### src/rtl/exu_seq_ctrl.sv
// Execute-stage sequencer: routes one decoded op at a time to the shared ALU or to an
// external mul/div unit, then holds the result for writeback under valid/ready backpressure.
module exu_seq_ctrl #(
   parameter int XLEN          = 64,
   parameter int MD_MAX_CYCLES = 80,
   parameter int CNT_W         = 7
) (
   input  logic            clk,
   input  logic            reset,

   input  logic            issue_valid_i,
   output logic            issue_ready_o,
   input  logic            issue_is_md_i,
   input  logic [3:0]      issue_func_i,
   input  logic            issue_word_op_i,
   input  logic [XLEN-1:0] issue_opr_a_i,
   input  logic [XLEN-1:0] issue_opr_b_i,
   input  logic [4:0]      issue_rd_i,

   output logic            alu_valid_o,
   output logic [3:0]      alu_func_o,
   output logic            alu_word_op_o,
   output logic [XLEN-1:0] alu_opr_a_o,
   output logic [XLEN-1:0] alu_opr_b_o,
   input  logic            alu_valid_i,
   input  logic [XLEN-1:0] alu_res_i,

   output logic            md_start_o,
   output logic [3:0]      md_func_o,
   output logic [XLEN-1:0] md_opr_a_o,
   output logic [XLEN-1:0] md_opr_b_o,
   input  logic            md_done_i,
   input  logic [XLEN-1:0] md_res_i,
   output logic            md_kill_o,

   input  logic            flush_i,

   output logic            wb_valid_o,
   input  logic            wb_ready_i,
   output logic [4:0]      wb_rd_o,
   output logic [XLEN-1:0] wb_data_o,

   output logic            md_timeout_o
);

   localparam logic [2:0] IDLE     = 3'd0;
   localparam logic [2:0] ALU_EXEC = 3'd1;
   localparam logic [2:0] MD_START = 3'd2;
   localparam logic [2:0] MD_WAIT  = 3'd3;
   localparam logic [2:0] RESP     = 3'd4;

   localparam logic [CNT_W-1:0] WD_LIMIT = CNT_W'(MD_MAX_CYCLES);

   logic [2:0]      state;
   logic [2:0]      state_next;
   logic [3:0]      func;
   logic            word_op;
   logic [XLEN-1:0] opr_a;
   logic [XLEN-1:0] opr_b;
   logic [4:0]      rd;
   logic [XLEN-1:0] result;
   logic [XLEN-1:0] result_next;
   logic            result_load;
   logic [CNT_W-1:0] wd_cnt;
   logic [CNT_W-1:0] wd_cnt_inc;
   logic            wd_fire;
   logic            timeout;
   logic            handshake;
   logic [XLEN-1:0] md_res_ext;

   assign issue_ready_o = ~flush_i & ((state == IDLE) | ((state == RESP) & wb_ready_i));
   assign handshake     = issue_valid_i & issue_ready_o;

   // Counter holds cycles elapsed since md_start_o minus one, so the limit is hit
   // exactly MD_MAX_CYCLES cycles after the start pulse.
   assign wd_cnt_inc = wd_cnt + 1'b1;
   assign md_res_ext = word_op ? {{(XLEN-32){md_res_i[31]}}, md_res_i[31:0]} : md_res_i;

   always_comb begin
      // NOTE: every signal written here gets a default first so no path leaves it
      // unassigned, which would otherwise infer a latch.
      state_next  = state;
      result_load = 1'b0;
      result_next = result;
      wd_fire     = 1'b0;
      case (state)
         IDLE: begin
            if (handshake) state_next = issue_is_md_i ? MD_START : ALU_EXEC;
         end
         ALU_EXEC: begin
            if (alu_valid_i) begin
               result_load = 1'b1;
               result_next = alu_res_i;
               state_next  = RESP;
            end
         end
         MD_START: begin
            state_next = MD_WAIT;
         end
         MD_WAIT: begin
            if (md_done_i) begin
               result_load = 1'b1;
               result_next = md_res_ext;
               state_next  = RESP;
            end else if (wd_cnt_inc == WD_LIMIT) begin
               wd_fire     = 1'b1;
               result_load = 1'b1;
               result_next = '1;
               state_next  = RESP;
            end
         end
         RESP: begin
            if (wb_ready_i) begin
               if (handshake) state_next = issue_is_md_i ? MD_START : ALU_EXEC;
               else           state_next = IDLE;
            end
         end
         default: state_next = IDLE;
      endcase
      // Flush overrides everything, including a watchdog expiry in the same cycle.
      if (flush_i) begin
         state_next  = IDLE;
         result_load = 1'b0;
         wd_fire     = 1'b0;
      end
   end

   always_ff @(posedge clk or posedge reset) begin
      if (reset) begin
         state   <= IDLE;
         func    <= '0;
         word_op <= 1'b0;
         opr_a   <= '0;
         opr_b   <= '0;
         rd      <= '0;
         result  <= '0;
         wd_cnt  <= '0;
         timeout <= 1'b0;
      end else begin
         // NOTE: non-blocking assignments so every register samples pre-edge values,
         // independent of statement order.
         state <= state_next;
         if (handshake) begin
            func    <= issue_func_i;
            word_op <= issue_word_op_i;
            opr_a   <= issue_opr_a_i;
            opr_b   <= issue_opr_b_i;
            rd      <= issue_rd_i;
         end
         if (result_load) result <= result_next;
         if (state == MD_START)     wd_cnt <= '0;
         else if (state == MD_WAIT) wd_cnt <= wd_cnt_inc;
         if (wd_fire) timeout <= 1'b1;
      end
   end

   assign alu_valid_o   = (state == ALU_EXEC);
   assign alu_func_o    = func;
   assign alu_word_op_o = word_op;
   assign alu_opr_a_o   = opr_a;
   assign alu_opr_b_o   = opr_b;

   assign md_start_o = (state == MD_START) & ~flush_i;
   assign md_func_o  = func;
   assign md_opr_a_o = opr_a;
   assign md_opr_b_o = opr_b;
   assign md_kill_o  = (flush_i & ((state == MD_START) | (state == MD_WAIT))) | wd_fire;

   // x0 is hardwired to zero, so its writeback data is forced to zero.
   assign wb_valid_o   = (state == RESP);
   assign wb_rd_o      = rd;
   assign wb_data_o    = (rd == 5'd0) ? '0 : result;
   assign md_timeout_o = timeout;

endmodule

### config.mk
export PLATFORM = ihp-sg13g2
export DESIGN_NAME = exu_seq_ctrl
export DESIGN_NICKNAME = d
export VERILOG_FILES = /design/src/rtl/exu_seq_ctrl.sv
export SDC_FILE = /design/constraint.sdc
export NUM_CORES = 1
export LEC_CHECK = 0
export BUFFER_PORTS_ARGS = -buffer_cell sg13g2_buf_2
export CAP_MARGIN = 20
export CORE_ASPECT_RATIO = 0.7
export CORE_MARGIN = 20
export CORE_UTILIZATION = 30
export CTS_BUF_LIST = sg13g2_buf_4
export DETAILED_ROUTE_END_ITERATION = 12
export SLEW_MARGIN = 20
export SYNTH_ARGS = -nofsm -noshare
export SYNTH_HDL_FRONTEND = slang
export SYNTH_SLANG_ARGS = --single-unit
export TNS_END_PERCENT = 30
### constraint.sdc
create_clock -name clk -period 5.4 [get_ports clk]
set_clock_uncertainty 0.15 [all_clocks]
set_input_delay 0 -clock clk [delete_from_list [all_inputs] [get_ports clk]]
set_output_delay 0 -clock clk [all_outputs]
set_load 0.1 [all_outputs]
==> run summary, run 1 <==
Final core occ = 0.5098
Die area = 84710 µm²
Slew HR = 0.8654
Layout cell share with drive strength beyond 1 = 0.3506
CTS max path bufs = 3
Remaining Overflow, GRT = 0
Routed Antenna Nets = 0
TritonCTS buffer count = 45
Final Max Tran Viols = 0
Depth of the worst hold-timing path = 3
Commonest non-fill, non-tap cells in the layout = 613 x buf_2, 418 x dlygate4sd3_1, 231 x mux2_1
Max H-tree Level = 3
CTS root buf = buf_4
Pwr Total = 9.831 mW
Setup Fix Bufs, Post-CTS = 0
Port Buffers = 613
CTS tree = built
Die Width = 339.4 µm
YS warnings = 1
Via count = 10350
Synth top area cells = dfrbpq_1 55%, mux2_1 22%, buf_1 6.2%
Syn avg cell area = 20.69 µm²
Setup crit end kind = register
Gr usage total = 0.09269
F_max = 377.0 MHz
Worst skew pair latency = 0.40 ns
Kind of critical path = register to register
Placed inst area = 23440 µm²
CTS Sinks = 213
First-pass GRT wire length = 88540 µm
Final TNS setup = 0 ns
Status = finished clean
Post-Route WL = 65900 µm
Largest net degree at the start of global routing = 9
Cell accounting for the most synthesized area = dfrbpq_1
Register area share after synthesis = 0.5543
Antenna diodes = 0
Hpwl dp = 46840 µm
Cells after Synth = 910
Post-Syn Area = 18820 µm²
Leakage power total = 2195 nW
HP Class = input pin to register
Final nets = 2177
Via density = 5.368
WL per Instance = 34.18 µm
Net Count, Synth = 1184
Number of global-route vias before repair = 10400
Final hold viol count = 0
Crit path DAT = 2.78 ns
Initial antenna violation count = 0
Finished Layout Cells = 1928
Total I/O pin count = 614
Post-synth cell types = 28
Reg2reg path depth = 12
Synth Register Bits = 213
Max Cap Violations = 0
Die H = 249.6 µm
Drt pass-1 iters = 5
Power Density = 315.9 nW/µm²
Post-synth top area share = 0.5543
P&R area growth vs syn = 65.30%
Crit-path max FO = 8
PnR worst setup slack = 2.747 ns
Hold slack final = 0.06355 ns
Core ar. = 61040 µm²
Initial DRC count = 639
Fill count = 3270
# placed instances = 1438
Commonest non-fill, non-tap cell in the layout = buf_2
Reg clk slew, reported paths = 0.05 ns
Pre-CTS WS = 3.090 ns
Finished Cell Area = 31120 µm²
Final min period = 2.653 ns
Floorplan row count = 54
# Taps = 0
Final Wtd Congestion = 0.6445
Fin crit share = 0.4913
Req. time, crit path = 5.53 ns
Max-fanout violation count = 0
Slew @ Worst Pin = 0.3376 ns
Initial Util = 0.3084
Drt drc = 0
CP Launch Type = register
# setup viols final = 0
VDD IR-drop max = 3.415 mV
RSZ-0062 raised after global routing = false
-- path summary, 6_finish.rpt --
check,start,end,slack [ns]
worst max-delay path,state[2],result[46],2.75
worst min-delay path,issue_func_i[1],alu_func_o[1],0.06
worst min register to register,md_timeout_o,md_timeout_o,0.14
worst max register to register,state[2],result[46],2.75
max in group asynchronous,reset,alu_word_op_o,3.77
min in group asynchronous,reset,alu_opr_b_o[56],0.30
-- where the power goes --
part           internal (mW)  total, mW  switching, mW
clock network          0.349      0.752          0.401
registers               3.01       3.35          0.344
logic                   1.32       5.73           4.41
-- Yosys cell counts --
master and count:
mux2_1 231, dfrbpq_1 213, buf_1 161, nand2b_1 68, nor2b_1 68, inv_1 39, a22oi_1 33, buf_2 19
o21ai_1 13, nand2_1 12, a21oi_1 8, nor3_1 7, buf_16 6, nor2_1 6, buf_8 4, mux2_2 4
and4_1 3, a21o_1 2, and2_1 2, nand3_1 2, nor4_1 2, a221oi_1 1, nand3b_1 1, nand4_1 1
nor2b_2 1, nor4_2 1, or2_1 1, or3_1 1
-- cell families after synthesis --
kind of cell           count (synthesis)  synth area share
AOI/OAI and AO/OA                     57           0.03126
muxes                                235            0.2269
and+or+nand+nor                      176           0.08550
buffers and inverters                229            0.1020
DFF                                  213            0.5543
-- flip-flops by register name, indices dropped and copies added, names as in the netlist --
name / cells
alu_opr_a_o: 64
alu_opr_b_o: 64
result: 64
wd_cnt: 7
wb_rd_o: 5
alu_func_o: 4
state: 3
alu_word_op_o: 1
md_timeout_o: 1
-- area by class of cell --
class / instances / area (µm²) / area share
Multi-Input combinational cell: 468 / 6470 / 0.2079
Sequential cell: 213 / 10430 / 0.3353
Timing Repair Buffer: 1136 / 13150 / 0.4226
Inverter: 39 / 212.3 / 0.006822
Clock buffer: 49 / 711.2 / 0.02286
Clock inverter: 23 / 139.7 / 0.004490
-- critical path: stages, from the launching register on --
cell and delay [ns]:
dfrbpq_1 0.26, nor2b_2 0.10, nand2_1 0.07, buf_1 0.23, buf_1 0.19, buf_1 0.16, buf_1 0.17, buf_1 0.17
buf_1 0.18, buf_1 0.21, a22oi_1 0.11, dlygate4sd3_1 0.40, mux2_1 0.12
-- layer usage --
| layer | vias to the layer above | wire (µm) | global-route usage |
|---|---|---|---|
| Metal1 | 5104 | - | - |
| Metal2 | 5005 | 38750 | 0.2441 |
| Metal3 | 240 | 25370 | 0.1355 |
| Metal4 | 0 | 1773 | 0.004019 |
| Metal5 | - | 0 | 0 |
-- what timing repair did --
| action | in CTS | in global routing |
|---|---|---|
| hold buffers | 303 | 115 |
| resized for setup | 0 | 0 |
| hold endpoints to repair | 214 | 69 |
(Power assumes the default switching activity.)
==> run 2: changes to the inputs <==
Settings changed: ABC_AREA from default to 1.
Clock period 5.4 ns to 2.7 ns, I/O delays scaled along.
==> run 2 against run 1 <==
  * Sequential share of layout area down 0.29 points
  * Clock power rose by 100%
  * Non-clock buffer count rose by 22
  * Die area rose by 0.66%
  * Cell area is 0.87% higher
  * Synthesized cell count increased by 20%
  * Utilization grew 0.28 points
  * Combinational power rose by 130%
  * First-iteration DRC count increased by 11%
  * Power up 120%
  * Critical endpoint is now state[0]
  * Area after synthesis up 0.77%
  * Hold slack worse by 0.016 ns
==> run summary, run 2 <==
Slew @ Worst Pin = 0.4940 ns
Multi-input logic area = 6350 µm²
Remaining Overflow, GRT = 0
# placed instances = 1635
Largest family of logic cells by synthesized area = simple AND/OR/NAND/NOR gates
Slew HR = 0.8030
Delay of the slowest cell on the worst path = 0.40 ns
Final TNS setup = 0 ns
Final Wtd Congestion = 0.6181
Syn avg cell area = 17.40 µm²
Final min period = 2.503 ns
Drt pass-1 iters = 5
CTS resizes = 0
TritonCTS buffer count = 45
Net Count, Synth = 1364
Fill count = 3290
WL per Instance = 33.70 µm
CP Cell Sequence = nor2_2, nand4_1, buf_4, buf_1, nand2_1, nand2_1, nand2_1, dlygate4sd3_1, nand3_1, dlygate4sd3_1, nand2_1, dlygate4sd3_1
CP Buf/Inv Count = 5
Most Frequent Cell on Critical Path = nand2_1
Final core occ = 0.5126
Cell accounting for the most synthesized area = dfrbpq_1
Compound-cell area share of the yosys netlist = 0.06909
Worst skew pair latency = 0.38 ns
Multiplexer area fraction after synthesis = 0.1291
First-pass GRT wire length = 95900 µm
Register area share after synthesis = 0.5501
Hold slack final = 0.04723 ns
CP Depth = 12
Synth Register Bits = 213
Placed inst area = 23810 µm²
CTS root buf = buf_4
Fin crit share = 0.9270
P&R area growth vs syn = 65.47%
Finished Cell Area = 31390 µm²
Leakage power total = 2178 nW
Kind of critical path = register to register
Initial Util = 0.3098
Req. time, crit path = 2.81 ns
Layout cell share with drive strength beyond 1 = 0.3231
Top-count cell post-synth = dfrbpq_1
Reg2reg path depth = 12
CP top delay family = buffers and inverters
Number of global-route vias before repair = 11500
Max-fanout violation count = 0
Die H = 250.4 µm
Critical Path Source = state[1]
Via density = 5.536
Final Max Tran Viols = 0
Combinational group share of total power = 0.606
Core ar. = 61240 µm²
Int Pwr = 9.884 mW
Sw frac = 0.5486
Die Width = 340.6 µm
CP max-delay cell = dlygate4sd3_1
Depth of the worst hold-timing path = 3
Reg2Reg Capture Point = state[0]
# setup viols final = 0
Critical Path Sink = state[0]
Commonest non-fill, non-tap cell in the layout = buf_2
Initial antenna violation count = 0
Sequential cell area = 10430 µm²
Crit path DAT = 2.62 ns
Gr usage total = 0.09911
Post-synth top area share = 0.5501
Finished Layout Cells = 2120
Floorplan row count = 54
Initial DRC count = 712
F_max = 399.5 MHz
Die area = 85270 µm²
Total I/O pin count = 614
Switch Pwr = 12.01 mW
Reg clk slew, reported paths = 0.05 ns
Synth top area cells = dfrbpq_1 55%, mux2_1 13%, buf_1 5.9%
Final nets = 2367
Drt drc = 0
Clk pwr share = 0.070
Routed Antenna Nets = 0
Max H-tree Level = 3
Hpwl dp = 50680 µm
Commonest non-fill, non-tap cells in the layout = 615 x buf_2, 411 x dlygate4sd3_1, 213 x dfrbpq_1
CP Launch Type = register
Simple-gate share of the synthesized area = 0.1365
Synth cell count leaders = 213 x dfrbpq_1, 155 x buf_1, 147 x nand2_1, 135 x mux2_1, 83 x inv_1
Setup crit end kind = register
Cells after Synth = 1090
RR Startpoint = state[1]
Top_reg_cell synth = dfrbpq_1
Port Buffers = 613
Crit-path max FO = 8
Post-synthesis xor/xnor area fraction = 0
Status = finished clean
Largest net degree at the start of global routing = 9
Sequential fraction of design power = 0.323
CTS tree = built
Post-Syn Area = 18970 µm²
Power Density = 697.7 nW/µm²
Worst reg2reg setup slack = 0.20 ns
YS warnings = 1
Max Cap Violations = 0
# Taps = 0
Post-Route WL = 71430 µm
Setup Fix Bufs, Post-CTS = 0
Via count = 11740
RSZ-0062 raised after global routing = false
Final hold viol count = 0
CTS max path bufs = 3
VDD IR-drop max = 6.969 mV
CTS Sinks = 213
HP Class = input pin to register
Post-synth cell types = 22
Antenna diodes = 0
## run 2: cell types whose count changed after synthesis, sizes merged, moves of 48 or more
cell	before	now
nand2	12	148
mux2	235	135
nand2b	68	2
nand3	2	68
o21ai	13	67
inv	39	87
## run 2: cell families after synthesis
| logic type | after synthesis |
|---|---|
| mux | 135 |
| flops | 213 |
| compound gates | 138 |
| buf+inv | 289 |
| simple gates | 315 |
## run 2: area by class of cell
class | instances | share of cell area
clock buffer | 49 | 0.02266
multi-input combinational | 588 | 0.2023
inverter | 87 | 0.01538
clock inverter | 25 | 0.004913
timing repair buffer | 1158 | 0.4223
sequential | 213 | 0.3324
## run 2: what timing repair did
action	in CTS	in global routing
hold buffers	343	68
hold endpoints to repair	214	57
setup endpoints to repair	0	0
## run 2: per-layer routing
layer	GRT usage	wire length, µm	part of all wire
Metal3	0.1456	28000	0.39
Metal2	0.2620	40360	0.56
Metal5	0	16	0.00022
Metal4	0.002322	3059	0.043
## run 2: per-stage QoR
stage	total power, mW	worst slack, ns
after detailed placement	19.68	0.7780
after CTS	21.62	0.2841
final	21.90	0.1971
after global placement	19.62	0.8428
after floorplan	17.31	0.5122
after global routing	22.51	0.04255
## run 2: worst register-to-register path: stages (launching register included)
cell,delay (ns)
dfrbpq_1,0.24
nor2_2,0.10
nand4_1,0.12
buf_4,0.15
buf_1,0.18
nand2_1,0.08
nand2_1,0.06
nand2_1,0.04
dlygate4sd3_1,0.37
nand3_1,0.08
dlygate4sd3_1,0.40
nand2_1,0.04
dlygate4sd3_1,0.37
## run 2: how the worst min path moves through the flow
stage | slack, ns | startpoint | to
2_1_floorplan | -0.04 | issue_word_op_i | alu_word_op_o
3_5_place_dp | 0.04 | issue_word_op_i | alu_word_op_o
4_1_cts | -0.28 | alu_res_i[55] | result[55]
3_3_place_gp | 0.03 | issue_rd_i[1] | wb_rd_o[1]
6_report | 0.05 | issue_opr_b_i[26] | alu_opr_b_o[26]
5_1_grt | -0.004 | issue_opr_b_i[21] | alu_opr_b_o[21]
## run 2: power by group through the flow
stage                     registers (mW)  logic, mW  clock network [mW]
after floorplan                     10.3       6.98                   0
after global placement              7.05       12.6                   0
after detailed placement            7.07       12.6                   0
after CTS                           7.03       13.1                1.54
after global routing                7.20       13.6                1.69
final                               7.08       13.3                1.54
